**config.mk**
```make
export PLATFORM = ihp-sg13g2
export DESIGN_NAME = servo_pos_ramp
export DESIGN_NICKNAME = d
export VERILOG_FILES = /design/src/rtl/servo_pos_ramp.sv
export SDC_FILE = /design/constraint.sdc
export NUM_CORES = 1
export LEC_CHECK = 0
export BUFFER_PORTS_ARGS = -buffer_cell sg13g2_buf_2
export CORE_ASPECT_RATIO = 0.7
export CORE_MARGIN = 18
export CORE_UTILIZATION = 58
export CTS_CLUSTER_DIAMETER = 200
export DETAILED_ROUTE_END_ITERATION = 16
export PLACE_DENSITY = 0.79
export RECOVER_POWER = 100
export SLEW_MARGIN = 20
export SYNTH_ARGS = -nofsm -noshare
export SYNTH_HDL_FRONTEND = slang
export SYNTH_SLANG_ARGS = --single-unit
```
**constraint.sdc**
```tcl
create_clock -name mclk -period 3.5 [get_ports mclk]
set_input_delay 0.7 -clock mclk [delete_from_list [all_inputs] [get_ports mclk]]
set_output_delay 0.7 -clock mclk [all_outputs]
set_load 0.005 [all_outputs]
```
**src/rtl/servo_pos_ramp.sv**
```systemverilog
// -----------------------------------------------------------------------------
// servo_pos_ramp
//   Command stage in front of the servo PWM generator. Takes target positions
//   over a valid/ready handshake and slews the position output toward the
//   target by a bounded step, once per PWM frame (frame_tick). pos only changes
//   on a frame boundary, so every PWM pulse is glitch-free.
//
//   Handshake: a command transfers on a rising mclk edge where
//   cmd_valid && cmd_ready. cmd_pos and cmd_step are sampled only on that
//   edge. cmd_ready depends on the registered state alone, never on cmd_*.
//
//   Optional feature: define SWEEP_TEST_EN to add a self-test triangle sweep
//   (entered from IDLE while sweep_en = 1). Without it, sweep_en is ignored.
//
// Ports:
//   mclk        system clock, 50 MHz
//   rst_n       asynchronous active-low reset
//   cmd_valid   command present
//   cmd_ready   command can be accepted this cycle (IDLE or RAMP)
//   cmd_pos     requested target position (clamped to POS_MAX)
//   cmd_step    per-frame slew step, 0 selects STEP_DEFAULT
//   frame_tick  one-cycle pulse at the start of each PWM frame
//   sweep_en    self-test sweep request (SWEEP_TEST_EN builds only)
//   pos         current position to the PWM stage
//   busy        state is not IDLE
//   at_target   state is IDLE and pos equals target
//   cmd_err     one-cycle pulse: accepted cmd_pos was above POS_MAX
// -----------------------------------------------------------------------------
module servo_pos_ramp #(
   parameter int POS_W        = 16,
   parameter int POS_MAX      = 50000,
   parameter int POS_INIT     = 25000,
   parameter int STEP_DEFAULT = 1000
) (
   input  logic             mclk,
   input  logic             rst_n,
   input  logic             cmd_valid,
   output logic             cmd_ready,
   input  logic [POS_W-1:0] cmd_pos,
   input  logic [POS_W-1:0] cmd_step,
   input  logic             frame_tick,
   input  logic             sweep_en,
   output logic [POS_W-1:0] pos,
   output logic             busy,
   output logic             at_target,
   output logic             cmd_err
);

   localparam logic [POS_W-1:0] POS_MAX_V  = POS_W'(POS_MAX);
   localparam logic [POS_W-1:0] POS_INIT_V = POS_W'(POS_INIT);
   localparam logic [POS_W-1:0] STEP_DEF_V = POS_W'(STEP_DEFAULT);

   typedef enum logic [1:0] {
      IDLE = 2'd0,
      LOAD = 2'd1,
      RAMP = 2'd2
`ifdef SWEEP_TEST_EN
      , SWEEP = 2'd3
`endif
   } state_t;

   state_t           state_r, state_nx;
   logic [POS_W-1:0] pos_r, pos_nx;
   logic [POS_W-1:0] target_r, target_nx;
   logic [POS_W-1:0] step_r, step_nx;
   logic             err_nx;
   logic             busy_r, at_target_r, err_r;
   logic             accept;
   logic             moving_up;
   logic [POS_W:0]   diff;
`ifdef SWEEP_TEST_EN
   logic             dir_up_r, dir_up_nx;
   logic [POS_W:0]   sweep_sum;
`endif

   assign cmd_ready = (state_r == IDLE) || (state_r == RAMP);
   assign accept    = cmd_valid && cmd_ready;

   // Distance to target in one extra bit so neither direction can wrap.
   // Stepping only happens when diff > step_r, which keeps pos strictly
   // between its old value and target, hence inside [0, POS_MAX].
   assign moving_up = target_r > pos_r;
   assign diff      = moving_up ? ({1'b0, target_r} - {1'b0, pos_r})
                                : ({1'b0, pos_r} - {1'b0, target_r});

   always_comb begin
      state_nx  = state_r;
      pos_nx    = pos_r;
      target_nx = target_r;
      step_nx   = step_r;
      err_nx    = 1'b0;
`ifdef SWEEP_TEST_EN
      dir_up_nx = dir_up_r;
      sweep_sum = {1'b0, pos_r} + {1'b0, STEP_DEF_V};
`endif
      if (accept) begin
         // A new command beats a simultaneous frame_tick; the tick is dropped.
         target_nx = (cmd_pos > POS_MAX_V) ? POS_MAX_V : cmd_pos;
         err_nx    = cmd_pos > POS_MAX_V;
         step_nx   = (cmd_step == '0) ? STEP_DEF_V : cmd_step;
         state_nx  = LOAD;
      end else begin
         case (state_r)
            IDLE: begin
`ifdef SWEEP_TEST_EN
               if (sweep_en) begin
                  state_nx  = SWEEP;
                  dir_up_nx = 1'b1;
               end
`endif
            end
            LOAD: state_nx = (target_r != pos_r) ? RAMP : IDLE;
            RAMP: begin
               if (frame_tick) begin
                  if (diff <= {1'b0, step_r}) begin
                     pos_nx   = target_r;
                     state_nx = IDLE;
                  end else if (moving_up) begin
                     pos_nx = pos_r + step_r;
                  end else begin
                     pos_nx = pos_r - step_r;
                  end
               end
            end
`ifdef SWEEP_TEST_EN
            SWEEP: begin
               if (!sweep_en) begin
                  state_nx  = IDLE;
                  target_nx = pos_r;
               end else if (frame_tick) begin
                  // Triangle: clamp at each end and reverse direction there.
                  if (dir_up_r) begin
                     if (sweep_sum >= {1'b0, POS_MAX_V}) begin
                        pos_nx    = POS_MAX_V;
                        dir_up_nx = 1'b0;
                     end else begin
                        pos_nx = sweep_sum[POS_W-1:0];
                     end
                  end else begin
                     if (pos_r <= STEP_DEF_V) begin
                        pos_nx    = '0;
                        dir_up_nx = 1'b1;
                     end else begin
                        pos_nx = pos_r - STEP_DEF_V;
                     end
                  end
               end
            end
`endif
            default: state_nx = IDLE;
         endcase
      end
   end

   always_ff @(posedge mclk or negedge rst_n) begin
      if (!rst_n) begin
         state_r     <= IDLE;
         pos_r       <= POS_INIT_V;
         target_r    <= POS_INIT_V;
         step_r      <= STEP_DEF_V;
         busy_r      <= 1'b0;
         at_target_r <= 1'b1;
         err_r       <= 1'b0;
`ifdef SWEEP_TEST_EN
         dir_up_r    <= 1'b1;
`endif
      end else begin
         state_r     <= state_nx;
         pos_r       <= pos_nx;
         target_r    <= target_nx;
         step_r      <= step_nx;
         // Status flags track the values being loaded on this same edge.
         busy_r      <= state_nx != IDLE;
         at_target_r <= (state_nx == IDLE) && (pos_nx == target_nx);
         err_r       <= err_nx;
`ifdef SWEEP_TEST_EN
         dir_up_r    <= dir_up_nx;
`endif
      end
   end

   assign pos       = pos_r;
   assign busy      = busy_r;
   assign at_target = at_target_r;
   assign cmd_err   = err_r;

`ifndef SWEEP_TEST_EN
   logic unused_sweep;
   assign unused_sweep = sweep_en;
`endif

endmodule
```
# After elaboration in Yosys (flattened, before gate mapping)
# Index checks and enable logic that the tools add are counted.
# W data, S select, Z words.
word_totals:
  ff_bits: 53
  inputBits: 37
  out_inout_bits: 20
  word_cells: 40
op_classes:
  add_sub_neg: 4
  n_lt_le_gt_ge: 3
  n_eq_ne: 4
  n_mux: 15
  n_reduce_logical: 7
op_table:
  columns: ["cell", "count"]
  rows:
  - ["$mux W16", 8]
  - ["$sub A16 B16 Y17", 2]
  - ["$le A17 B16 Y1", 1]
  - ["$mux W17", 1]
  - ["$add A16 B16 Y16", 1]
  - ["$eq A16 B16 Y1", 1]
  - ["$gt A16 B16 Y1", 1]
  - ["$gt A16 B16 Y1 const B", 1]
  - ["$logic_not A16 Y1", 1]
  - ["$ne A16 B16 Y1", 1]
  - ["$sub A16 B16 Y16", 1]
  - ["$mux W2", 4]
  - ["$pmux W2 S3", 1]
  - ["$logic_not A2 Y1", 2]
  - ["$eq A2 B1 Y1 const B", 1]
  - ["$eq A2 B2 Y1 const B", 1]
  - ["$logic_and A1 B1 Y1", 2]
  - ["$reduce_bool A2 Y1", 1]
  - ["$logic_or A1 B1 Y1", 1]
  - ["$mux W1", 1]

# Logic depth before layout (Yosys ltp)
# Gate-level depths: netlist of run 1.
depth:
  ltp_word: 9
  ltp_mapped: 27
  ltp_nobuf: 19

# Least setup slack after synthesis of run 1
# Ideal clock, no wire load.
synth_path:
  kind: "register to register"
  from: "register pos_r[11], in the netlist pos[11]"
  to: "register at_target_r, in the netlist at_target"
  setup_ns: 0.134
  t_arrival_ns: 3.327
  required_time_ns: 3.366
  path_slack_ns: 0.039
  path_stages_with_launch: 27
  n_path_buf: 7
  period_less_slack_ns: 3.461
  path_cell_list: "dfrbpq_1 > buf_8 > xnor2_1 > nand4_1 > buf_4 > nor4_2 > a221oi_1 > o21ai_1 > buf_4 > buf_16 > buf_8 > buf_2 > a21oi_1 > a21oi_1 > mux2_1 > a21oi_1 > nor4_1 > or4_1 > nor4_2 > a21oi_2 > nor2_2 > buf_4 > mux2_1 > a22oi_1 > nand3_1 > nor4_1 > nand4_1"
synth_between:
  elab_chain_len: 9
  word_cells_on_any_way: 21
  classes_between: "add/sub (4); order compare (2); eq/ne (2); mux (11); reduce/logical (2)"
synth_rtl:
  columns: ["element", "line_no", "rtl"]
  rows:
  - ["start: declaration", "63", "logic [POS_W-1:0] pos_r, pos_nx;"]
  - ["start signal: assignment", "169", "pos_r <= pos_nx;"]
  - ["$sub A16 B16 Y17 (tied with other cells)", "84", ": ({1'b0, pos_r} - {1'b0, target_r});"]
  - ["$mux W17", "83", "assign diff = moving_up ? ({1'b0, target_r} - {1'b0, pos_r})"]
  - ["$le A17 B16 Y1", "115", "if (diff <= {1'b0, step_r}) begin"]
  - ["$mux W16 / $mux W2 (equally long branches)", "115", null]
  - ["$mux W16 / $mux W2 (equally long branches)", "114", "if (frame_tick) begin"]
  - ["$mux W16 / $pmux W2 S3 (equally long branches)", "103", "case (state_r)"]
  - ["$mux W16 / $mux W2 (equally long branches)", "96", "if (accept) begin"]
  - ["$eq A16 B16 Y1 / $logic_not A2 Y1 (equally long branches)", "174", "at_target_r <= (state_nx == IDLE) && (pos_nx == target_nx);"]
  - ["$logic_and A1 B1 Y1 (*)", "174", null]
  - ["end signal: assignment", "174", null]
  - ["end: declaration", "67", "logic busy_r, at_target_r, err_r;"]
# Every way passes the cells marked *; elsewhere a longest branch is shown, timed or not.
# A chain may end at the register's enable or synchronous reset.

# Final worst setup path of run 1
layout_path:
  from: "register target_r[2]"
  to: "register at_target_r, in the netlist at_target"
layout_between:
  elab_chain_len: 9
  word_cells_on_any_way: 20
  classes_between: "add/sub (2); order compare (2); eq/ne (2); mux (12); reduce/logical (2)"
layout_rtl:
  columns: ["element", "line_no", "rtl"]
  rows:
  - ["start: declaration", "64", "logic [POS_W-1:0] target_r, target_nx;"]
  - ["start signal: assignment", "170", "target_r <= target_nx;"]
  - ["$sub A16 B16 Y17 (tied with other cells)", "84", null]
  - ["$mux W17", "83", null]
  - ["$le A17 B16 Y1", "115", null]
  - ["$mux W16 (*)", "115", null]
  - ["$mux W16 (*)", "114", null]
  - ["$mux W16 (*)", "103", null]
  - ["$mux W16 (*)", "96", null]
  - ["via pos_nx[12]", "63", null]
  - ["$eq A16 B16 Y1 (*)", "174", null]
  - ["$logic_and A1 B1 Y1 (*)", "174", null]
# Mark *: on every way through the listed nets, which the timed path passes. The rest lies on a longest branch.

==> results of run 1 <==
[through the flow]
step | util (%) | setup WS [ns] | hold slack [ns] | setup TNS, ns
6_report | 76.5 | -0.396 | 0.297 | -1.63
4_1_cts | 74.1 | -0.0911 | 0.298 | -0.208
3_3_place_gp | 69.5 | -0.218 | 0.272 | -0.480
5_1_grt | 76.5 | -0.656 | 0.314 | -3.97
3_5_place_dp | 69.5 | -0.360 | 0.296 | -1.06
2_1_floorplan | - | 0.0387 | 0.282 | 0
[state kept, by name (all words and copies together), names as in the netlist]
register	cells
cmd_err	1
pos	16
state_r	2
at_target	1
step_r	16
target_r	16
busy	1
[worst register-to-register path, delay by kind of cell, from the launching register on]
kind                   cells  stage delay, ns
AO/OA/AOI/OAI              9            1.05
XOR/XNOR                   3            0.47
flip-flops                 1            0.20
buffers and inverters     10            1.08
multiplexers               1            0.12
AND/OR/NAND/NOR            6            0.84
[layer usage]
metal,share of wire (%),vias to the layer above,track usage (%)
Metal5,2.0,-,0.113
Metal3,46,911,26.3
Metal2,40,4389,34.0
Metal1,-,4574,-
Metal4,12,77,1.17
[cells in the mapped netlist, drive strengths merged (38+ instances only)]
| library cell | count |
|---|---|
| nand3 | 38 |
| nand2b | 38 |
| xnor2 | 64 |
| nor2 | 79 |
| nand2 | 101 |
| a21oi | 67 |
| dfrbpq | 53 |
| inv | 64 |
| a22oi | 40 |
| a221oi | 39 |
| buf | 92 |
| o21ai | 114 |
[cells by family (layout without fill, tap and decap cells)]
kind of cell           Yosys count  after routing  synth area share [%]
AO/OA/AOI/OAI                  292            292                  24.2
multiplexers                    18             18                  2.58
buffers and inverters          156            537                  9.45
AND/OR/NAND/NOR                464            464                  33.6
flip-flops                      53             53                  20.5
XOR/XNOR                        84             84                  9.63
[repair_timing]
item | 4_1_cts | 5_1_grt
gates resized for setup | 48 | 72
pin swaps | 48 | 64
hold buffers | 0 | 0
setup buffers | 67 | 41
endpoints found under the setup margin | 9 | 19
[cell type report]
class                      count  area share, %
timing repair buffer         461           24.4
clock inverter                 3          0.100
multi-input combinational    858           56.0
inverter                      64           2.14
clock buffer                   9           1.30
sequential                    53           16.1
[worst max-delay path by stage]
stage | slack (ns) | to | depth (start not counted) | from
2_1_floorplan | 0.04 | at_target | 26 | pos[11]
3_3_place_gp | -0.22 | at_target | 24 | pos[0]
3_5_place_dp | -0.36 | at_target | 24 | pos[3]
4_1_cts | -0.09 | at_target | 25 | pos[2]
5_1_grt | -0.66 | at_target | 29 | target_r[2]
6_report | -0.40 | at_target | 29 | target_r[2]
==> summary.md, run 1 <==
Registers take 0.00262 mm^2. The highest net fanout along the worst path was 7; the fill cell total of the finished layout was 940. STA classifies the critical path endpoint as a register. For this run, the leading register cell type out of synthesis is dfrbpq_1. The width of the die was 213 um; the number of nets at the end of the flow was 1,484.

The floorplan step defined a die boundary enclosing 0.0339 mm^2. Once layout is done, the placed cells without fillers occupy 0.0163 mm^2. For this run, the detailed router's first-pass iteration total came to 5.

The number of instances in the synthesized netlist is 1,067, and the global-route usage over all layers is 15.2%. The final critical delay including setup and external delays is 3.90 ns. The library cells used most frequently in the layout, excluding fill and tap cells, are buf_1, o21ai_1, buf_2.

Entering global routing, the biggest net connects 9 pins. Counting every net in the synthesized netlist gives 1,104. The tools report the placement-stage cell area as 0.0148 mm^2. For the pin with the worst max-slew slack, the measured transition is 0.566 ns.

Worst hold path class: register to register. The number of port buffers is 55. At the end of routability-driven placement, the weighted congestion stood at 0.589.

Summing the sequential cell areas from Yosys gives 20.5% of the chip area. The worst hold path terminates at step_r[8]. Dividing the detail-routed wire length by the instance count gives 28.3 um. In this run, synthesis produced a sequential element count of 53. The synthesis-to-finish area growth came out at 28.8%. The count of inserted tapcells was 0; the largest buffer count on any clock path was 2.

In this run, placement finished with an instance count of 1,351. The worst clock skew is 0.00823 ns, and the clock sink count is 53. For the Yosys warning count, the log shows 1.

The setup slack on the worst flop-to-flop path is -0.40 ns, and the count of final hold-check violations is 0. On the critical path the largest part of the delay comes from buffers and inverters. The tools report the required time of the worst setup path as 3.54 ns. The number of max-fanout violations in the final report came out at 0. Sorting the synthesized cells by area gives the leading types as dfrbpq_1, o21ai_1, xnor2_1, nand2_1, a21oi_1. For the floorplan row count, the log shows 32. Start-to-end type of the worst setup path: register to register. After synthesis, the mean cell area works out to 11.9 um^2. The least setup slack across all paths after layout was -0.396 ns; the count of pins on the block boundary was 57. The tools report the cell at the root of the clock tree as buf_8.

The count of nets left with antenna violations once routing finished came out at 0. The top-area cell type share of the netlist area was 20.5%. The start point of the worst hold path was step_r[8]. The number of antenna violations at the first check in global routing is 0, and the area inside the core boundary is 0.0213 mm^2.

Leaving out fill and tap cells, the most frequent cell in the layout is buf_1. For the post-route Metal2 wirelength, the log shows 16,300 um. For the worst flop-to-flop path, the logic depth is 29. Together, buffers and inverters on the worst path number 10.

The detailed router placed 9,951 vias in this run. TritonCTS built the clock tree. Detailed placement finished with a half-perimeter wire length of 30,500 um. Global routing finished with a remaining overflow of 0. Setup repair after global routing could not meet its margin everywhere. The tool flagged a number of max-cap violations equal to 0. The endpoint identified for the worst register-to-register timing path is at_target. Using the TritonRoute via totals, the vias-per-cell ratio works out to 6.87.

The logs give 59.4% for the starting density of the core and 3.94 ns for the data arrival time of the critical path. The die is 160 um tall. The number of inserted diodes was 0.

Clock-pin slew was measured on the worst setup and hold paths at 0.03 ns. In this run the critical register-to-register path is launched from target_r[2]. The share of the cycle needed by the critical path after routing works out to 111%. After synthesis the cells add up to 0.0127 mm^2.

The largest total area in the synthesized netlist belongs to dfrbpq_1. For the final count of negative-setup-slack endpoints, the log shows 10. The largest single stage delay on the critical path is 0.25 ns. Summed over all nets, wire length on Metal3 after detailed routing comes to 18,900 um. The run finished, with violations left. Final count of pins violating max slew: 0. The proportion of layout cells with a drive suffix above 1 works out to 14.4%. The worst-path cell with the longest stage delay was a221oi_1. The multi-input combinational cells in the finished layout cover a total of 0.00913 mm^2. The cell repeated most along the worst path is buf_1. After detailed routing, the total wire length is 41,000 um.

At the later pin of the worst-skew pair, clock insertion delay measures 0.18 ns. The number of global-route vias before repair came out at 9,105. The count of cells in the finished layout, fillers not included, comes to 1,448.

The checks that failed: negative setup slack. The amount of wire on Metal4 after detailed routing was 5020 um; the normalized max-slew margin was 77.4%. The run gives 1,221 as the number of violations reported at the end of detailed-routing iteration 0. The distinct cell type count of the synthesized netlist was 37; the count of cells along the worst hold path was 2. After detailed routing, the number of remaining DRC violations is 0. The first-pass GRT wire length came out at 60,600 um. The critical path launch point type was a register. The tools report the number of H-tree branching levels as 3. The total CTS buffers was 9. Based on the critical path, the design can be clocked at up to 0.257 GHz.
Power of run 1 is left out: the tool's default activity adds up to more than one toggle a clock period on the data nets, which glitch-free logic cannot reach.
==> run 2: changes to the inputs <==
--- a/config.mk
+++ b/config.mk
@@ -5,12 +5,13 @@
 export SDC_FILE = /design/constraint.sdc
 export NUM_CORES = 1
 export LEC_CHECK = 0
-export BUFFER_PORTS_ARGS = -buffer_cell sg13g2_buf_2
+export BUFFER_PORTS_ARGS = -buffer_cell sg13g2_buf_4
 export CORE_ASPECT_RATIO = 0.7
 export CORE_MARGIN = 18
 export CORE_UTILIZATION = 58
 export CTS_CLUSTER_DIAMETER = 200
 export DETAILED_ROUTE_END_ITERATION = 16
+export GPL_ROUTABILITY_DRIVEN = 0
 export PLACE_DENSITY = 0.79
 export RECOVER_POWER = 100
 export SLEW_MARGIN = 20
==> run 2 against run 1 <==
The run still ends with negative setup slack unresolved. Fmax down 0.50%. Setup slack worse by 0.020 ns. Critical path depth down 5. Count of clock-buffer cells in the layout unchanged. Routed wire length down 1.4%. First-iteration DRC count down 17%. Non-clock buffer count down 1. Via count down 1.7%. Die area unchanged. Cell count about the same.
==> summary.md, run 2 (synthesis gave the netlist of run 1 again) <==
The tools report the achievable clock frequency as 0.255 GHz. The critical path is of the register to register type. Across the VDD grid, the largest voltage drop is 17.6 mV.

The power density of the placed cells is 462 mW/mm^2. The data arrival time of the critical path was 3.95 ns; the per-cell via count in the routed design was 6.76. The number of port buffers was 55; the half-perimeter wire length of the detailed placement result was 31,600 um. The most common library cell in the layout ignoring fill and taps is buf_1. For the largest buffer count on any clock path, the log shows 2. Walking the worst path, the cells encountered are xor2_1 -> buf_1 -> or2_1 -> nor4_2 -> a221oi_1 -> o21ai_1 -> buf_8 -> and2_1 -> buf_2 -> mux2_1 -> or4_1 -> nand3_1 -> a221oi_1 -> nor4_1 -> a221oi_1 -> buf_2 -> a221oi_1 -> o21ai_1 -> buf_2 -> a22oi_1 -> or3_1 -> nand4_1 -> xnor2_1 -> nand4_1. The logs give 1,363 for the number of cells in the design after placement and 15.0% for the global-route usage over all layers. For the final count of negative-setup-slack endpoints, the log shows 8. The clock arrives with 0.00529 ns of skew. Compared with the post-synthesis result, the final layout area differs by 29.5%.

OpenSTA, run right after detailed placement, puts the worst setup slack at -0.447 ns. Worst hold path class: register to register. The amount of wire on Metal4 after detailed routing came out at 4170 um. At the pin with the least slew margin, the transition time is 0.331 ns. For this design, the slowest cell found on the critical path is or4_1.

On the worst path, the slowest cell contributes a delay of 0.24 ns. Signal routing reaches up to Metal5. Normalized max-slew margin: 86.8%. For the least setup slack across all paths after layout, the log shows -0.416 ns.

The post-route Metal2 wirelength is 16,200 um, and the number of global-route vias before repair is 9,079. The checks that failed: negative setup slack. Row generation in the floorplan step produced 32 rows. Remaining global-route overflow: 0. In the layout the commonest cells are buf_1, o21ai_1, nand2_1. Across all layers, the routed design uses 9,784 vias. Number of nets at the end of the flow: 1,483. The first global-routing pass estimated 59,800 um of wire. The width of the die is 213 um, and the count of inserted tapcells is 0. The H-tree was split into 3 levels. The share of the cycle needed by the critical path after routing was 112%.

The tools report the die footprint as 0.0339 mm^2. The cell repeated most along the worst path was a221oi_1. After detailed routing, the average wire length per cell comes to 27.9 um. In the final layout, the multi-input gates occupy 0.00910 mm^2. Setup repair after global routing could not meet its margin everywhere.

The logs give 9 for the total CTS buffers and 0.312 ns for the final hold slack. For this run, design rule violations remaining after detail routing come to 0. The worst setup path is captured at a register. The total power consumption of the routed design is 7.57 mW. Measured along the y axis, the die boundary spans 160 um. The final instance count without filler cells came out at 1,447. The sequential cells in the finished layout cover a total of 0.00261 mm^2. Clock latency on the worst-skew pair, taken at its later pin, is 0.18 ns. TritonCTS built the clock tree. The logs give 59.4% for the starting density of the core and 0 for the final count of pins violating max slew. For the number of max-fanout violations in the final report, the log shows 0. For the number of antenna violations at the first check in global routing, the log shows 0. The analysis attributes to cell leakage a power of 417 nW. The tools report the count of final hold-check violations as 0. For this run, the detailed router's first-pass iteration total came to 5. The count of nets left with antenna violations after detail routing was 0. The critical path launch point type is a register. The count of maximum capacitance violations is 0. After filler insertion, the fill cell instance count of the layout stands at 978. The run finished, with violations left. Post-cts hold buffer count: 0. For the finished layout, the period the worst path requires is 3.92 ns. Entering global routing, the biggest net connects 9 pins. The tree built by TritonCTS fans out to 53 sinks. For the worst setup path, the data required time is 3.53 ns. The region available for standard cell placement spans 0.0213 mm^2. The logs give 40,400 um for the total wirelength of the detailed-routed design and 0 for the number of inserted diodes. The Metal3 wire length is 19,100 um, and the clock-pin slew on the worst setup and hold paths is 0.03 ns. The count of pins on the block boundary is 57, and the highest net fanout along the worst path is 8.

The proportion of layout cells with a drive suffix above 1 was 11.3%. The cell at the root of the clock tree is buf_8. The first routing iteration left 1,014 violations.
run 2: critical path: cells and delay by family, from the launching register on:
| family | cells | cell delay (ns) |
|---|---|---|
| flops | 1 | 0.20 |
| simple gates | 9 | 1.22 |
| buf+inv | 5 | 0.68 |
| compound gates | 7 | 1.17 |
| mux | 1 | 0.15 |
| xor+xnor | 2 | 0.36 |
run 2: path summary, 6_finish.rpt:
check                            from          to  slack [ns]  cells past startpoint
max                            pos[6]   at_target       -0.42                     24
min                        state_r[0]  state_r[1]        0.31                      2
max reg2reg                    pos[6]   at_target       -0.42                     24
min reg2reg                state_r[0]  state_r[1]        0.31                      2
max in group asynchronous       rst_n      pos[5]        1.84                      4
min in group asynchronous       rst_n     pos[15]        0.80                      1
run 2: timing repair:
item                       4_1_cts  5_1_grt
pin swaps                       36       55
resized for setup               36       53
hold endpoints to repair         0        0
setup endpoints to repair        5       16
setup buffers                   46       41
run 2: report_power, final:
part           switching (mW)  internal, mW  total [mW]
combinational            3.36          2.77        6.13
clock                   0.166         0.192       0.359
sequential             0.0883         0.992        1.08
run 2: metal layers:
layer	up-vias	GRT usage, %
Metal3	759	26.3
Metal2	4375	32.6
Metal5	-	0.802
Metal1	4581	-
Metal4	69	0.999
run 2: layout make-up:
cell class | count | area share, %
Clock inverter | 3 | 0.0996
Clock buffer | 9 | 1.29
Timing Repair Buffer | 460 | 25.1
Multi-Input combinational cell | 858 | 55.5
Inverter | 64 | 2.12
Sequential cell | 53 | 15.9
run 2: metrics by stage:
| stage | utilization (%) | TNS, ns | area [um^2] |
|---|---|---|---|
| floorplan | - | 0 | 12700 |
| global placement | 71.4 | -0.334 | 15200 |
| detailed placement | 71.5 | -1.28 | 15200 |
| CTS | 75.0 | -0.182 | 16000 |
| global route | 76.9 | -3.25 | 16400 |
| finish | 76.9 | -1.18 | 16400 |
Note: power is estimated with default switching activity, not from simulation.
==> run 3: changes to the inputs <==
--- a/config.mk
+++ b/config.mk
@@ -6,13 +6,15 @@
 export NUM_CORES = 1
 export LEC_CHECK = 0
 export BUFFER_PORTS_ARGS = -buffer_cell sg13g2_buf_4
+export CELL_PAD_IN_SITES_DETAIL_PLACEMENT = 1
+export CELL_PAD_IN_SITES_GLOBAL_PLACEMENT = 2
 export CORE_ASPECT_RATIO = 0.7
 export CORE_MARGIN = 18
-export CORE_UTILIZATION = 58
+export CORE_UTILIZATION = 35
 export CTS_CLUSTER_DIAMETER = 200
 export DETAILED_ROUTE_END_ITERATION = 16
 export GPL_ROUTABILITY_DRIVEN = 0
-export PLACE_DENSITY = 0.79
+export PLACE_DENSITY = 0.78
 export RECOVER_POWER = 100
 export SLEW_MARGIN = 20
 export SYNTH_ARGS = -nofsm -noshare
==> run 3 against run 2 <==
The run still ends with negative setup slack unresolved. Register-to-register slack worse by 0.07 ns. Cell count is 2.2% higher. Via count is 6.4% lower. Setup slack worse by 0.066 ns. Die area is 51% higher. Sequential cell count stayed put. Count of clock-buffer cells in the layout stayed put.
==> summary.md, run 3 (synthesis gave the netlist of run 1 again) <==
The run finished, with violations left. The final reports fail on negative setup slack. The clock reaches the later pin of the worst-skew pair after 0.18 ns.

The required time of the worst setup path came out at 3.54 ns. The placement-stage cell area was 0.0153 mm^2. The number of max-fanout violations in the final report came out at 0.

The tools report the largest buffer count on any clock path as 2. The number of port buffers works out to 55. The run gives 0 as the number of inserted diodes. In this run the count of I/O pins placed on the die edge is 57.

STA classifies the critical path startpoint as a register. Entering global routing, the biggest net connects 9 pins. For this run, the total global-route usage over all layers was measured as 11.3%.

On the worst path, the slowest cell contributes a delay of 0.23 ns. Number of H-tree branching levels: 3. The number of global-route vias before repair is 9,456. For this design, the CTS-stage hold fixing added 0 buffers. After detailed routing, the average wire length per cell comes to 30.6 um. The worst-path cell with the longest stage delay is a221oi_1. For the finished layout, the period the worst path requires is 3.98 ns.

The count of final hold-check violations was 0; the post-route cell area was 0.0169 mm^2. The HPWL after detailed placement is 36,900 um. The worst pin sits at a relative slew slack of 84.1%. The clock arrives with 0.00543 ns of skew.

Setup repair after global routing could not meet its margin everywhere. Using the TritonRoute via totals, the vias-per-cell ratio works out to 6.19. STA puts the critical path data arrival time at 4.02 ns. For the achievable clock frequency, the log shows 0.251 GHz. The start-to-end type of the worst setup path is register to register.

The tools report the floorplan row count as 41. TritonCTS built the clock tree. The logs give 0 for the final count of pins violating max slew and 0.0352 mm^2 for the area inside the core boundary. In the layout the commonest cells are buf_1, o21ai_1, nand2_1.

The transition time at the pin with the least slew margin is 0.399 ns. The die is 263 um wide. The tools report the cell at the root of the clock tree as buf_8. The share of the cycle needed by the critical path after routing is 114%. The logs give 9,158 for the vias after detailed routing and 538 for the number of violations reported at the end of detailed-routing iteration 0.

Total wirelength of the detailed-routed design: 45,300 um. For the least setup slack across all paths after layout, the log shows -0.481 ns. The worst setup path is captured at a register. The first global-routing pass estimated 66,800 um of wire. The tools report the post-route DRC violation count as 0. For the number of nets at the end of the flow, the log shows 1,515. The iteration count of the initial detailed-routing pass came out at 5. The logs give 0 for the number of antenna violations at the first check in global routing and 0 for the remaining global-route overflow. Vertical die dimension: 195 um. Leaving out fill and tap cells, the most frequent cell in the layout is buf_1. The run gives 2,711 as the fill cell total of the finished layout. Of the cells placed in the final design, the portion with a size suffix greater than 1 is 14.9%. Once the floorplan was initialized, standard cells occupied 36.0% of the core.

The tool flagged a number of max-cap violations equal to 0. For this floorplan the total number of well-tap instances is 0. Compared with the post-synthesis result, the final layout area differs by 33.8%.

Worst hold path class: register to register. In this run the remaining antenna-violating nets after routing total 0. The highest net fanout along the worst path works out to 6. On the critical path the largest part of the delay comes from buffers and inverters. The area occupied by registers is 0.00263 mm^2, and the footprint of the multi-input gates is 0.00912 mm^2.

Setup violations remaining at the end of the flow were counted as 6. The number of buffers and inverters on the critical path is 10. The clock sink count was 53; the clock-pin slew on the worst setup and hold paths was 0.04 ns. The tools report the total CTS buffers as 9.

The run gives 0.0514 mm^2 as the die footprint.
==> run 3: cell types whose count changed in the layout (fill, tap and decap cells not counted), sizes merged <==
cell / change
dlygate4sd2: -13
buf: +45
==> run 3: stage by stage <==
stage / std cells / hold WS [ns] / util, % / setup slack, ns / TNS, ns
final: 1479 / 0.303 / 48.1 / -0.481 / -1.49
after global routing: 1479 / 0.344 / 48.1 / -0.839 / -4.66
after CTS: 1436 / 0.306 / 45.9 / -0.369 / -0.919
after detailed placement: 1372 / 0.293 / 43.5 / -0.589 / -3.85
after global placement: 1372 / 0.287 / 43.5 / -0.526 / -1.96
after floorplan: 1067 / 0.282 / - / 0.0387 / 0
==> run 3: worst paths after layout <==
check	slack [ns]	start	cells after the start	endpoint
max in group asynchronous	1.97	rst_n	3	step_r[14]
worst max-delay path	-0.48	target_r[5]	29	at_target
worst min-delay path	0.30	step_r[5]	2	step_r[5]
min in group asynchronous	0.87	rst_n	1	at_target
worst max register to register	-0.48	target_r[5]	29	at_target
worst min register to register	0.30	step_r[5]	2	step_r[5]
==> run 3: worst reg2reg max path: cells and delay by family (launching register included) <==
family / cells / stage delay, ns
buffers and inverters: 10 / 1.17
AO/OA/AOI/OAI: 9 / 1.13
AND/OR/NAND/NOR: 8 / 1.07
flip-flops: 1 / 0.21
XOR/XNOR: 2 / 0.26
==> run 3: layout make-up <==
type	count	share of cell area (%)
multi-input combinational	858	53.9
timing repair buffer	492	27.2
sequential	53	15.5
inverter	64	2.07
clock buffer	9	1.25
clock inverter	3	0.0964
==> run 3: per-layer routing <==
layer   routed length (um)  global-route usage, %
Metal2               20700                   23.3
Metal3               23100                   21.5
Metal4                1170                  0.116
Metal5                 421                  0.161
==> run 3: what timing repair did <==
item	4_1_cts	5_1_grt
resized for setup	44	80
setup buffers	53	50
endpoints found under the hold margin	0	0
endpoints found under the setup margin	19	19
pin swaps	37	51
Power of run 3 is left out for the same reason.
